**src/rtl/mul_nbit_seq.sv**
```systemverilog
// Sequential WIDTH-bit multiplier with an unsigned integer mode and a GF(2^WIDTH) mode.
// It performs one shift-add step (integer) or one xtime-xor step (GF) per clock.
// Each operation takes exactly WIDTH steps, whatever the operand values.
// Valid/ready handshakes are used on the operand side and on the result side.
//
// state | meaning
// ------+-----------------------------------------------------------
// IDLE  | waiting for operands, in_ready_o=1
// BUSY  | WIDTH multiply steps, one per clock
// DONE  | product_o valid, held until out_ready_i
module mul_nbit_seq #(
   parameter int unsigned            WIDTH = 8,
   parameter logic [WIDTH-1:0]       POLY  = WIDTH'('h1B)
) (
   input  logic                 clk_i,
   input  logic                 rst_i,
   input  logic                 in_valid_i,
   output logic                 in_ready_o,
   input  logic                 mode_i,
   input  logic [WIDTH-1:0]     operand_a_i,
   input  logic [WIDTH-1:0]     operand_b_i,
   output logic                 out_valid_o,
   input  logic                 out_ready_i,
   output logic [2*WIDTH-1:0]   product_o
);

   generate
      if (WIDTH < 2 || WIDTH > 32) begin : g_width_check
         $fatal(1, "mul_nbit_seq: WIDTH must be in 2..32");
      end
   endgenerate

   localparam int unsigned     CW   = $clog2(WIDTH);
   localparam logic [CW-1:0]   LAST = CW'(WIDTH - 1);

   typedef enum logic [1:0] {
      IDLE = 2'd0,
      BUSY = 2'd1,
      DONE = 2'd2
   } state_t;

   state_t                 state_q, state_d;
   logic [2*WIDTH-1:0]     a_sh_q, a_sh_d;
   logic [WIDTH-1:0]       b_q, b_d;
   logic                   mode_q;
   logic [2*WIDTH-1:0]     acc_q, acc_d;
   logic [CW-1:0]          cnt_q;
   logic [WIDTH-1:0]       gf_xt;

   // State register; reset abandons any in-flight operation at once
   always_ff @(posedge clk_i or posedge rst_i) begin
      if (rst_i) begin
         state_q <= IDLE;
      end else begin
         state_q <= state_d;
      end
   end

   // Next-state logic; the step count alone decides when BUSY ends
   always_comb begin
      state_d = state_q;
      case (state_q)
         IDLE: if (in_valid_i)       state_d = BUSY;
         BUSY: if (cnt_q == LAST)    state_d = DONE;
         DONE: if (out_ready_i)      state_d = IDLE;
         default:                    state_d = IDLE;
      endcase
   end

   // One multiply step: integer is LSB-first shift-add, GF is MSB-first Horner with xtime
   always_comb begin
      acc_d  = acc_q;
      a_sh_d = a_sh_q;
      b_d    = b_q;
      gf_xt  = {acc_q[WIDTH-2:0], 1'b0} ^ (acc_q[WIDTH-1] ? POLY : '0);
      if (mode_q) begin
         acc_d = {{WIDTH{1'b0}}, gf_xt ^ (b_q[WIDTH-1] ? a_sh_q[WIDTH-1:0] : '0)};
         b_d   = b_q << 1;
      end else begin
         if (b_q[0]) begin
            acc_d = acc_q + a_sh_q;
         end
         a_sh_d = a_sh_q << 1;
         b_d    = b_q >> 1;
      end
   end

   // Operand capture on accept, step registers while BUSY, hold otherwise
   always_ff @(posedge clk_i or posedge rst_i) begin
      if (rst_i) begin
         a_sh_q <= '0;
         b_q    <= '0;
         mode_q <= 1'b0;
         acc_q  <= '0;
         cnt_q  <= '0;
      end else begin
         case (state_q)
            IDLE: begin
               if (in_valid_i) begin
                  a_sh_q <= {{WIDTH{1'b0}}, operand_a_i};
                  b_q    <= operand_b_i;
                  mode_q <= mode_i;
                  acc_q  <= '0;
                  cnt_q  <= '0;
               end
            end
            BUSY: begin
               a_sh_q <= a_sh_d;
               b_q    <= b_d;
               acc_q  <= acc_d;
               cnt_q  <= cnt_q + CW'(1);
            end
            default: ;
         endcase
      end
   end

   assign in_ready_o  = (state_q == IDLE);
   assign out_valid_o = (state_q == DONE);
   assign product_o   = acc_q;

endmodule

```
**config.mk**
```make
export PLATFORM = ihp-sg13g2
export DESIGN_NAME = mul_nbit_seq
export DESIGN_NICKNAME = d
export VERILOG_FILES = /design/src/rtl/mul_nbit_seq.sv
export SDC_FILE = /design/constraint.sdc
export NUM_CORES = 1
export LEC_CHECK = 0
export BUFFER_PORTS_ARGS = -buffer_cell sg13g2_buf_2
export CORE_UTILIZATION = 63
export DETAILED_ROUTE_END_ITERATION = 10
export PLACE_DENSITY = 0.87
export SLEW_MARGIN = 0
export SYNTH_ARGS = -nofsm -noshare
export SYNTH_HDL_FRONTEND = slang
export SYNTH_SLANG_ARGS = --single-unit
```
**constraint.sdc**
```tcl
create_clock -name clk_i -period 2.8 [get_ports clk_i]
set_input_delay 0.56 -clock clk_i [delete_from_list [all_inputs] [get_ports clk_i]]
set_output_delay 0.56 -clock clk_i [all_outputs]
set_load 0.01 [all_outputs]
```
**ihp-sg13g2_excerpts/config.mk**
```make
# From ihp-sg13g2/config.mk (excerpt)
# The design's config.mk overrides what is set with ?=.
export DONT_USE_CELLS += \
sg13g2_lgcp_1 \
sg13g2_sighold \
sg13g2_slgcp_1 \
sg13g2_dfrbp_2
export CORE_MARGIN ?= 17.5
export PLACE_DENSITY ?= 0.65
export MIN_ROUTING_LAYER    ?= Metal2
export MAX_ROUTING_LAYER    ?= Metal5
```
**ihp-sg13g2_excerpts/tech.lef**
```lef
# From ihp-sg13g2/lef/sg13g2_tech.lef (excerpt)
LAYER Metal2
  TYPE ROUTING ;
  DIRECTION VERTICAL ;
  PITCH 0.48 ;
  WIDTH 0.20 ;
END Metal2
LAYER Metal3
  TYPE ROUTING ;
  DIRECTION HORIZONTAL ;
  PITCH 0.42 ;
  WIDTH 0.20 ;
END Metal3
LAYER Metal4
  TYPE ROUTING ;
  DIRECTION VERTICAL ;
  PITCH 0.48 ;
  WIDTH 0.20 ;
END Metal4
LAYER Metal5
  TYPE ROUTING ;
  DIRECTION HORIZONTAL ;
  PITCH 0.42 ;
  WIDTH 0.20 ;
END Metal5
# From ihp-sg13g2/lef/sg13g2_stdcell.lef (excerpt)
SITE CoreSite
  CLASS CORE ;
  SIZE 0.48 BY 3.78 ;
END CoreSite
```
**ihp-sg13g2_excerpts/setRC.tcl**
```tcl
# From ihp-sg13g2/setRC.tcl (excerpt)
# Resistance in kohm and capacitance in pF, per um of wire. Final timing uses extracted values instead.
set_layer_rc -layer Metal2 -resistance 2.53519E-03 -capacitance 1.69121E-04
set_layer_rc -layer Metal3 -resistance 1.54329E-03 -capacitance 1.82832E-04
set_layer_rc -layer Metal4 -resistance 6.31424E-04 -capacitance 1.66454E-04
set_layer_rc -layer Metal5 -resistance 6.84051E-04 -capacitance 8.57431E-05
set_wire_rc -signal -resistance 2.07259E-03 -capacitance 1.73072E-04
set_wire_rc -clock -resistance 2.48603E-03 -capacitance 1.44812E-04
```
**ihp-sg13g2_excerpts/cells.lib**
```liberty
/* Parts of the Liberty data used for synthesis and timing (excerpt, values as in the source). It
   holds, for a selection of cell families, the type with the most instances after synthesis. It
   also covers part of the worst setup path after synthesis. Some of that path's arcs have their
   delay table, with only the index points near the path's slews and loads. Of an arc's conditions,
   only those that set its delay on the path are kept. Everything else is left out. */
/* ihp-sg13g2/lib/sg13g2_stdcell_typ_1p20V_25C.lib */
library (sg13g2_stdcell_typ_1p20V_25C) {
  delay_model : table_lookup;
  capacitive_load_unit (1,pf);
  leakage_power_unit : "1pW";
  time_unit : "1ns";
  voltage_unit : "1V";
  nom_temperature : 25;
  nom_voltage : 1.2;
  operating_conditions (sg13g2_stdcell_typ_1p20V_25C) {
    process : 1;
    temperature : 25;
    voltage : 1.2;
  }
  lu_table_template (TIMING_DELAY_7x7ds1) {
    variable_1 : input_net_transition;
    variable_2 : total_output_net_capacitance;
  }
  cell (sg13g2_a21oi_1) {
    area : 9.072;
    cell_leakage_power : 114.477;
    pin (Y) {
      direction : "output";
      function : "!((A1*A2)+B1)";
      max_capacitance : 0.3;
    }
    pin (A1) {
      direction : "input";
      capacitance : 0.00301392;
    }
    pin (A2) {
      direction : "input";
      capacitance : 0.00304949;
    }
    pin (B1) {
      direction : "input";
      capacitance : 0.00287829;
    }
  }
  cell (sg13g2_a22oi_1) {
    area : 10.8486;
    pin (Y) {
      direction : "output";
      function : "!((A1*A2)+(B1*B2))";
      max_capacitance : 0.3;
      timing () {
        related_pin : "A2";
        timing_sense : negative_unate;
        timing_type : combinational;
        when : "(A1 * B1)";
        cell_rise (TIMING_DELAY_7x7ds1) {
          index_1 ("0.0186, 0.0966, 0.174");
          index_2 ("0.001, 0.0234");
          values ( \
            "0.0613914, 0.19217", \
            "0.0914372, 0.225951", \
            "0.110246, 0.254308" \
          );
        }
      }
    }
    pin (A1) {
      direction : "input";
      capacitance : 0.00310361;
    }
    pin (A2) {
      direction : "input";
      capacitance : 0.00309569;
    }
    pin (B1) {
      direction : "input";
      capacitance : 0.00303787;
    }
    pin (B2) {
      direction : "input";
      capacitance : 0.00301539;
    }
  }
  cell (sg13g2_dfrbpq_1) {
    area : 48.9888;
    cell_leakage_power : 510.516;
    pin (Q) {
      direction : "output";
      function : "IQ";
      max_capacitance : 0.3;
      timing () {
        related_pin : "CLK";
        timing_sense : non_unate;
        timing_type : rising_edge;
        cell_rise (TIMING_DELAY_7x7ds1) {
          index_1 ("0.0186, 0.0966");
          index_2 ("0.0234, 0.039");
          values ( \
            "0.221556, 0.264872", \
            "0.259702, 0.303134" \
          );
        }
      }
    }
    pin (CLK) {
      direction : "input";
      capacitance : 0.00276968;
    }
    pin (D) {
      direction : "input";
      capacitance : 0.00141962;
    }
    pin (RESET_B) {
      direction : "input";
      capacitance : 0.00508666;
    }
    ff (IQ,IQN) {
      clear : "RESET_B'";
      clocked_on : "CLK";
      next_state : "D";
    }
  }
  cell (sg13g2_inv_1) {
    area : 5.4432;
    cell_leakage_power : 63.0032;
    pin (Y) {
      direction : "output";
      function : "!(A)";
      max_capacitance : 0.3;
    }
    pin (A) {
      direction : "input";
      capacitance : 0.00286745;
    }
  }
  cell (sg13g2_nand2_1) {
    area : 7.2576;
    cell_leakage_power : 81.2456;
    pin (Y) {
      direction : "output";
      function : "!(A*B)";
      max_capacitance : 0.3;
    }
    pin (A) {
      direction : "input";
      capacitance : 0.00288593;
    }
    pin (B) {
      direction : "input";
      capacitance : 0.00297812;
    }
  }
  cell (sg13g2_nand3_1) {
    area : 9.072;
    pin (Y) {
      direction : "output";
      function : "!(A*B*C)";
      max_capacitance : 0.3;
      timing () {
        related_pin : "C";
        timing_sense : negative_unate;
        timing_type : combinational;
        cell_fall (TIMING_DELAY_7x7ds1) {
          index_1 ("0.0186, 0.0966, 0.174, 0.3294");
          index_2 ("0.001, 0.0234, 0.039");
          values ( \
            "0.0571511, 0.192513, 0.285443", \
            "0.0828929, 0.223763, 0.317191", \
            "0.099889, 0.250183, 0.344842", \
            "0.123249, 0.295429, 0.395541" \
          );
        }
      }
    }
    pin (A) {
      direction : "input";
      capacitance : 0.00287977;
    }
    pin (B) {
      direction : "input";
      capacitance : 0.00300949;
    }
    pin (C) {
      direction : "input";
      capacitance : 0.00297917;
    }
  }
  cell (sg13g2_o21ai_1) {
    area : 9.072;
    cell_leakage_power : 126.64;
    pin (Y) {
      direction : "output";
      function : "!((A1+A2)*B1)";
      max_capacitance : 0.3;
      timing () {
        related_pin : "A1";
        timing_sense : negative_unate;
        timing_type : combinational;
        cell_rise (TIMING_DELAY_7x7ds1) {
          index_1 ("0.0186, 0.0966, 0.174");
          index_2 ("0.001, 0.0234, 0.039");
          values ( \
            "0.0668415, 0.223627, 0.330984", \
            "0.0953483, 0.256032, 0.363672", \
            "0.113884, 0.283765, 0.391799" \
          );
        }
      }
    }
    pin (A1) {
      direction : "input";
      capacitance : 0.00337155;
    }
    pin (A2) {
      direction : "input";
      capacitance : 0.0033406;
    }
    pin (B1) {
      direction : "input";
      capacitance : 0.00320963;
    }
  }
  cell (sg13g2_or2_1) {
    area : 9.072;
    pin (X) {
      direction : "output";
      function : "(A+B)";
      max_capacitance : 0.3;
      timing () {
        related_pin : "B";
        timing_sense : positive_unate;
        timing_type : combinational;
        cell_fall (TIMING_DELAY_7x7ds1) {
          index_1 ("0.0186, 0.0966, 0.174");
          index_2 ("0.001, 0.0234");
          values ( \
            "0.0860163, 0.150795", \
            "0.117977, 0.183621", \
            "0.140645, 0.207804" \
          );
        }
      }
    }
    pin (A) {
      direction : "input";
      capacitance : 0.00246875;
    }
    pin (B) {
      direction : "input";
      capacitance : 0.00229712;
    }
  }
}
```
# After elaboration in Yosys (flattened, before gate mapping)

Cells that the tools add are included.

$add $sub $neg: 2
Reduce and logical (&&, ||, !) cells: 7
Muxes and demuxes: 18
Equal/unequal tests: 8
Bitwise logic cells: 2

Operators with widths:

| operator                                                               | number |
|---|---|
| 16-bit two-way mux                                                     | 5 |
| 16-bit case mux with 2 select lines                                    | 2 |
| 8-bit two-way mux                                                      | 3 |
| 16-bit adder                                                           | 1 |
| 8-bit case mux with 2 select lines                                     | 1 |
| 3-bit AND reduction                                                    | 3 |
| 8-bit by 5-bit bitwise XOR with 8-bit output                           | 1 |
| 8-bit bitwise XOR                                                      | 1 |
| 2-bit two-way mux                                                      | 3 |
| 2-bit != test (second input constant)                                  | 3 |
| 2-bit case mux with 3 select lines                                     | 1 |
| 3-bit case mux with 2 select lines                                     | 1 |
| 5-bit two-way mux                                                      | 1 |
| 2-bit AND reduction                                                    | 2 |
| 3-bit by 1-bit adder with 3-bit output (second input constant)         | 1 |
| 3-bit equality test (second input constant)                            | 1 |
| 3-bit two-way mux                                                      | 1 |
| 3-bit != test (second input constant)                                  | 1 |
| 2-bit by 1-bit equality test with 1-bit output (second input constant) | 1 |
| 2-bit equality test (second input constant)                            | 1 |
| 2-bit zero test                                                        | 1 |
| 2-bit by 1-bit != test with 1-bit output (second input constant)       | 1 |
| 2-bit nonzero test                                                     | 1 |

Register bits after elaboration: 46
Output and inout bits: 18

# Logic depth before layout (Yosys ltp)

Depth after elaboration: 5
Gate-level depth with buffers: 11
Mapped depth without buffers: 11

# Worst setup path after synthesis

OpenSTA, ideal clock, no wires.

Kind: reg-to-reg
Start: reg acc_q[1] (netlist: product_o[1])
End: reg acc_q[14] (netlist: product_o[14])
Setup time: 0.129 ns
Cell stages (with the launch flop): 12
Clock period less this slack: 1.721 ns
Arrival time: 1.593 ns
Setup slack: 1.079 ns
Cell sequence: dfrbpq_1 a22oi_1 or2_1 a221oi_1 o21ai_1 a22oi_1 nand3b_1 a22oi_1 o21ai_1 nand3_1 a21o_1 a22oi_1

Cells in the longest elaborated chain, start to end: 4

RTL lines:

| element                             | RTL line | text |
|---|---|---|
| from (decl)                         | 46       | `logic [2*WIDTH-1:0] acc_q, acc_d;` |
| from (signal assigned)              | 94       | `acc_q <= '0;` |
| from (signal assigned)              | 103      | `acc_q <= '0;` |
| from (signal assigned)              | 110      | `acc_q <= acc_d;` |
| 16-bit adder                        | 81       | `acc_d = acc_q + a_sh_q;` |
| 16-bit two-way mux                  | 80       | `if (b_q[0]) begin` |
| 16-bit two-way mux                  | 76       | `if (mode_q) begin` |
| 16-bit case mux with 2 select lines | 97       | `case (state_q)` |

Every way passes these cells. The select of a mux whose other input is x is not followed.
A chain may end at the register's enable or synchronous reset.

# Worst setup path in the final report

Start: reg a_sh_q[0]
End: reg acc_q[14] (netlist: product_o[14])

Cells in the longest elaborated chain, start to end: 4

RTL lines:

| element                             | RTL line | text |
|---|---|---|
| from (decl)                         | 43       | `logic [2*WIDTH-1:0] a_sh_q, a_sh_d;` |
| from (signal assigned)              | 100      | `a_sh_q <= {{WIDTH{1'b0}}, operand_a_i};` |
| from (signal assigned)              | 108      | `a_sh_q <= a_sh_d;` |
| 16-bit adder                        | 81       |  |
| 16-bit two-way mux                  | 80       |  |
| 16-bit two-way mux                  | 76       |  |
| 16-bit case mux with 2 select lines | 97       |  |

Every way passes these cells. The select of a mux whose other input is x is not followed.

# Use of the excerpt's cells after synthesis

Cells by type:

| cell type                     | number | area (um^2) |
|---|---|---|
| o21ai_1                       | 53     | 480.8 |
| nand2_1                       | 48     | 348.4 |
| dfrbpq_1                      | 46     | 2253.5 |
| a21oi_1                       | 32     | 290.3 |
| inv_1                         | 28     | 152.4 |
| a22oi_1                       | 22     | 238.7 |
| nand3_1                       | 12     | 108.9 |
| or2_1                         | 4      | 36.3 |
| types not in the excerpt (19) | 133    | 1446.1 |
| all cells                     | 378    | 5355.3 |

# Worst setup path after synthesis, arc by arc

OpenSTA, ideal clock, no wires.

Kind: reg-to-reg
Clock arrival at the launching flip-flop: 0.0000 ns

Arcs:

| cell type | arc      | edge in and out | input transition (ns) | output load (pF) | arc delay (ns) |
|---|---|---|---|---|---|
| dfrbpq_1  | CLK -> Q | rise -> rise    | 0.0000                | 0.0298           | 0.2303 |
| a22oi_1   | A2 -> Y  | rise -> fall    | 0.1289                | 0.0082           | 0.1217 |
| or2_1     | B -> X   | fall -> fall    | 0.0858                | 0.0086           | 0.1357 |
| a221oi_1  | A1 -> Y  | fall -> rise    | 0.0451                | 0.0099           | 0.1968 |
| o21ai_1   | A1 -> Y  | rise -> fall    | 0.1926                | 0.0110           | 0.1461 |
| a22oi_1   | A2 -> Y  | fall -> rise    | 0.1012                | 0.0068           | 0.1274 |
| nand3b_1  | A_N -> Y | rise -> rise    | 0.1008                | 0.0032           | 0.0958 |
| a22oi_1   | B1 -> Y  | rise -> fall    | 0.0370                | 0.0129           | 0.0964 |
| o21ai_1   | A1 -> Y  | fall -> rise    | 0.1008                | 0.0060           | 0.1320 |
| nand3_1   | C -> Y   | rise -> fall    | 0.1041                | 0.0056           | 0.1138 |
| a21o_1    | A2 -> X  | fall -> fall    | 0.0757                | 0.0030           | 0.1294 |
| a22oi_1   | A2 -> Y  | fall -> rise    | 0.0285                | 0.0014           | 0.0676 |

Arrival time: 1.5929 ns
Data required time: 2.6714 ns
Setup slack: 1.0785 ns

==> load_flow_metrics.sql <==
INSERT INTO impl_metrics (metric_group, metric, value, unit) VALUES
('die', 'die_height', '127', 'um'),
('drt', 'detail_route.drc_violations', '0', ''),
('drt', 'antenna_violating_nets_post_route', '0', ''),
('placed_design', 'placement.cell_area', '5750', 'um^2'),
('clocking', 'cts_tree', 'built', ''),
('clocking', 'numCtsBuffers', '9', ''),
('final_layout', 'multiInputGateArea', '2810', 'um^2'),
('yosys', 'yosysTopAreaCellShare', '0.421', ''),
('die', 'die-area', '16200', 'um^2'),
('clocking', 'clock_latency', '0.23', 'ns'),
('pwr', 'powerDensity', '488', 'nW/um^2'),
('setup_path', 'setup.worst_path.class', 'reg -> reg', ''),
('setup_path', 'worstPathArrival', '2.13', 'ns'),
('final_layout', 'final_area', '5890', 'um^2'),
('pwr', 'power_report.internal_total', '1.85', 'mW'),
('pwr', 'power_switching', '1.02', 'mW'),
('final_layout', 'antenna_cells', '0', ''),
('placed_design', 'port_buffers', '38', ''),
('setup_path', 'critical_path_depth', '11', ''),
('yosys', 'ys.flop_type', 'sg13g2_dfrbpq_1', ''),
('yosys', 'ys_warn_count', '1', ''),
('clocking', 'cts.sinks', '46', ''),
('yosys', 'average_cell_area_after_synthesis', '14.2', 'um^2'),
('outcome', 'status', 'complete, no violations', ''),
('timing', 'max_slew_margin', '0.798', ''),
('pwr', 'power_frac_comb', '0.398', ''),
('clocking', 'cts.path.max_buffers', '2', ''),
('yosys', 'ys_seq_area_frac', '0.421', ''),
('setup_path', 'ff2ff_path_depth', '11', ''),
('setup_path', 'cp_slowest_stage_delay', '0.27', 'ns'),
('timing', 'fin_crit', '2.03', 'ns'),
('global_route', 'grt_start_max_net_pins', '9', ''),
('drt', 'firstDrtPassIters', '4', ''),
('setup_path', 'worstPathBufferInverterCount', '0', ''),
('final_layout', 'post_route_cells_drive_above_1_share', '0.115', ''),
('yosys', 'synth_cell_types', '27', ''),
('clocking', 'post-cts-setup-buffers', '0', ''),
('placed_design', 'routabilityCongestion', '0.521', ''),
('timing', 'finalClockSkew', '0.00424', 'ns'),
('timing', 'rsz0062_at_grt', 'false', ''),
('die', 'design.core.area', '8320', 'um^2'),
('drt', 'via_per_inst', '6.26', ''),
('worst_hold_path', 'hold_path_class', 'reg -> reg', ''),
('yosys', 'yosysMostFrequentCell', 'sg13g2_o21ai_1', ''),
('pwr', 'cellLeakagePower', '181', 'nW'),
('setup_path', 'timing.critical_path.to_type', 'flop', ''),
('setup_path', 'worst_ep_required_time', '2.90', 'ns'),
('global_route', 'global_route.usage.total', '0.0884', ''),
('timing', 'report.final.slew_viol_count', '0', ''),
('pwr', 'sequentialPowerShare', '0.510', ''),
('global_route', 'global_route.overflow_total', '0', ''),
('yosys', 'post-synth-top-area-cell', 'sg13g2_dfrbpq_1', ''),
('die', 'boundaryPins', '39', ''),
('final_layout', 'seqCellArea', '2250', 'um^2'),
('setup_path', 'critical_path.cell_chain', 'a22oi_1, or2_1, a221oi_1, o21ai_1, a22oi_1, nand3b_1, a22oi_1, o21ai_1, nand3_1, a21o_1, a22oi_1', ''),
('timing', 'layout_worst_path_cycle_share', '0.724', ''),
('setup_path', 'critical_path.top_delay_family', 'compound AO/OA/AOI/OAI gates', ''),
('drt', 'via_count', '2721', ''),
('pwr', 'switching_share', '0.355', ''),
('final_layout', 'n_fill_cell', '415', ''),
('global_route', 'grt_pass1_wl', '16300', 'um'),
('die', 'well_tap_count', '0', ''),
('clocking', 'worst_setup_hold_path_clk_slew', '0.05', 'ns'),
('die', 'rows', '24', ''),
('timing', 'final_hold_viol_count', '0', ''),
('run', 'max_cap_viol_count', '0', ''),
('pwr', 'p_clk_frac', '0.092', ''),
('placed_design', 'detailed_place_hpwl', '7530', 'um'),
('clocking', 'ctsHoldBuffers', '0', ''),
('drt', 'drt_wl_total', '9920', 'um'),
('setup_path', 'worst_path_max_delay_cell', 'sg13g2_dfrbpq_1', '');
-- path summary, 6_finish.rpt --
kind	slack, ns	endpoint	start
worst max-delay path	0.77	product_o[14]	a_sh_q[0]
worst min-delay path	0.31	b_q[6]	b_q[6]
worst max register to register	0.77	product_o[14]	a_sh_q[0]
worst min register to register	0.31	b_q[6]	b_q[6]
max in group asynchronous	1.57	product_o[8]	rst_i
min in group asynchronous	0.68	b_q[4]	rst_i
-- cell type report --
| type | count | area share |
|---|---|---|
| clock buffer | 9 | 0.0222 |
| clock inverter | 2 | 0.00185 |
| inverter | 28 | 0.0259 |
| multi-input combinational | 286 | 0.477 |
| sequential | 46 | 0.383 |
| timing repair buffer | 64 | 0.0905 |
-- metal layers --
metal / vias up / routed length (um) / global-route usage
Metal4: 0 / 337 / 0
Metal5: - / 0 / 0
Metal3: 65 / 4230 / 0.130
Metal1: 1440 / - / -
Metal2: 1216 / 5350 / 0.237
-- state kept, by name (all words and copies together), names as in the netlist --
name       count
a_sh_q        16
b_q            8
cnt_q          3
state_q        2
product_o     16
mode_q         1
-- stage by stage --
stage	worst slack, ns	total power [mW]	hold WS [ns]	instances	utilization
floorplan	1.08	2.27	0.272	378	-
CTS	0.793	2.87	0.313	435	0.708
detailed placement	0.827	2.60	0.300	424	0.691
global placement	0.940	2.54	0.289	424	0.691
finish	0.774	2.87	0.313	435	0.708
global route	0.537	3.07	0.339	435	0.708
-- placed cells by master (no fill, tap or decap), drive strengths merged --
cell type	netlist	routed
a22oi	22	22
a221oi	2	2
or2	6	6
buf	18	73
nand3	12	12
dfrbpq	46	46
nand3b	4	4
nor2	25	25
nand4	2	2
o21ai	53	53
xnor2	21	21
nand2	49	49
mux2	6	6
nand2b	5	5
and3	1	1
inv	28	30
nor2b	8	8
xor2	8	8
nor3	4	4
or3	5	5
and2	10	10
a21o	11	11
a21oi	32	32
-- worst register-to-register path, stage by stage (launching register included) --
cell	delay, ns
sg13g2_dfrbpq_1	0.27
sg13g2_a22oi_1	0.12
sg13g2_or2_1	0.15
sg13g2_a221oi_1	0.27
sg13g2_o21ai_1	0.19
sg13g2_a22oi_1	0.18
sg13g2_nand3b_1	0.11
sg13g2_a22oi_1	0.12
sg13g2_o21ai_1	0.16
sg13g2_nand3_1	0.13
sg13g2_a21o_1	0.13
sg13g2_a22oi_1	0.07
-- power by group through the flow --
| stage | clock network [mW] | logic, mW | registers (mW) |
|---|---|---|---|
| after global routing | 0.293 | 1.28 | 1.50 |
| after CTS | 0.272 | 1.13 | 1.46 |
| after detailed placement | 0 | 1.13 | 1.47 |
| final | 0.265 | 1.14 | 1.46 |
| after global placement | 0 | 1.08 | 1.46 |
| after floorplan | 0 | 0.853 | 1.42 |
-- logic make-up (layout without fill, tap and decap cells) --
family                 after synthesis  in the layout  share of synthesized area
AND/OR/NAND/NOR                    131            131                      0.206
AO/OA/AOI/OAI                      120            120                      0.220
flip-flops                          46             46                      0.421
buffers and inverters               46            103                     0.0545
XOR/XNOR                            29             29                     0.0786
multiplexers                         6              6                     0.0203
Power figures use the tool's default switching activity.
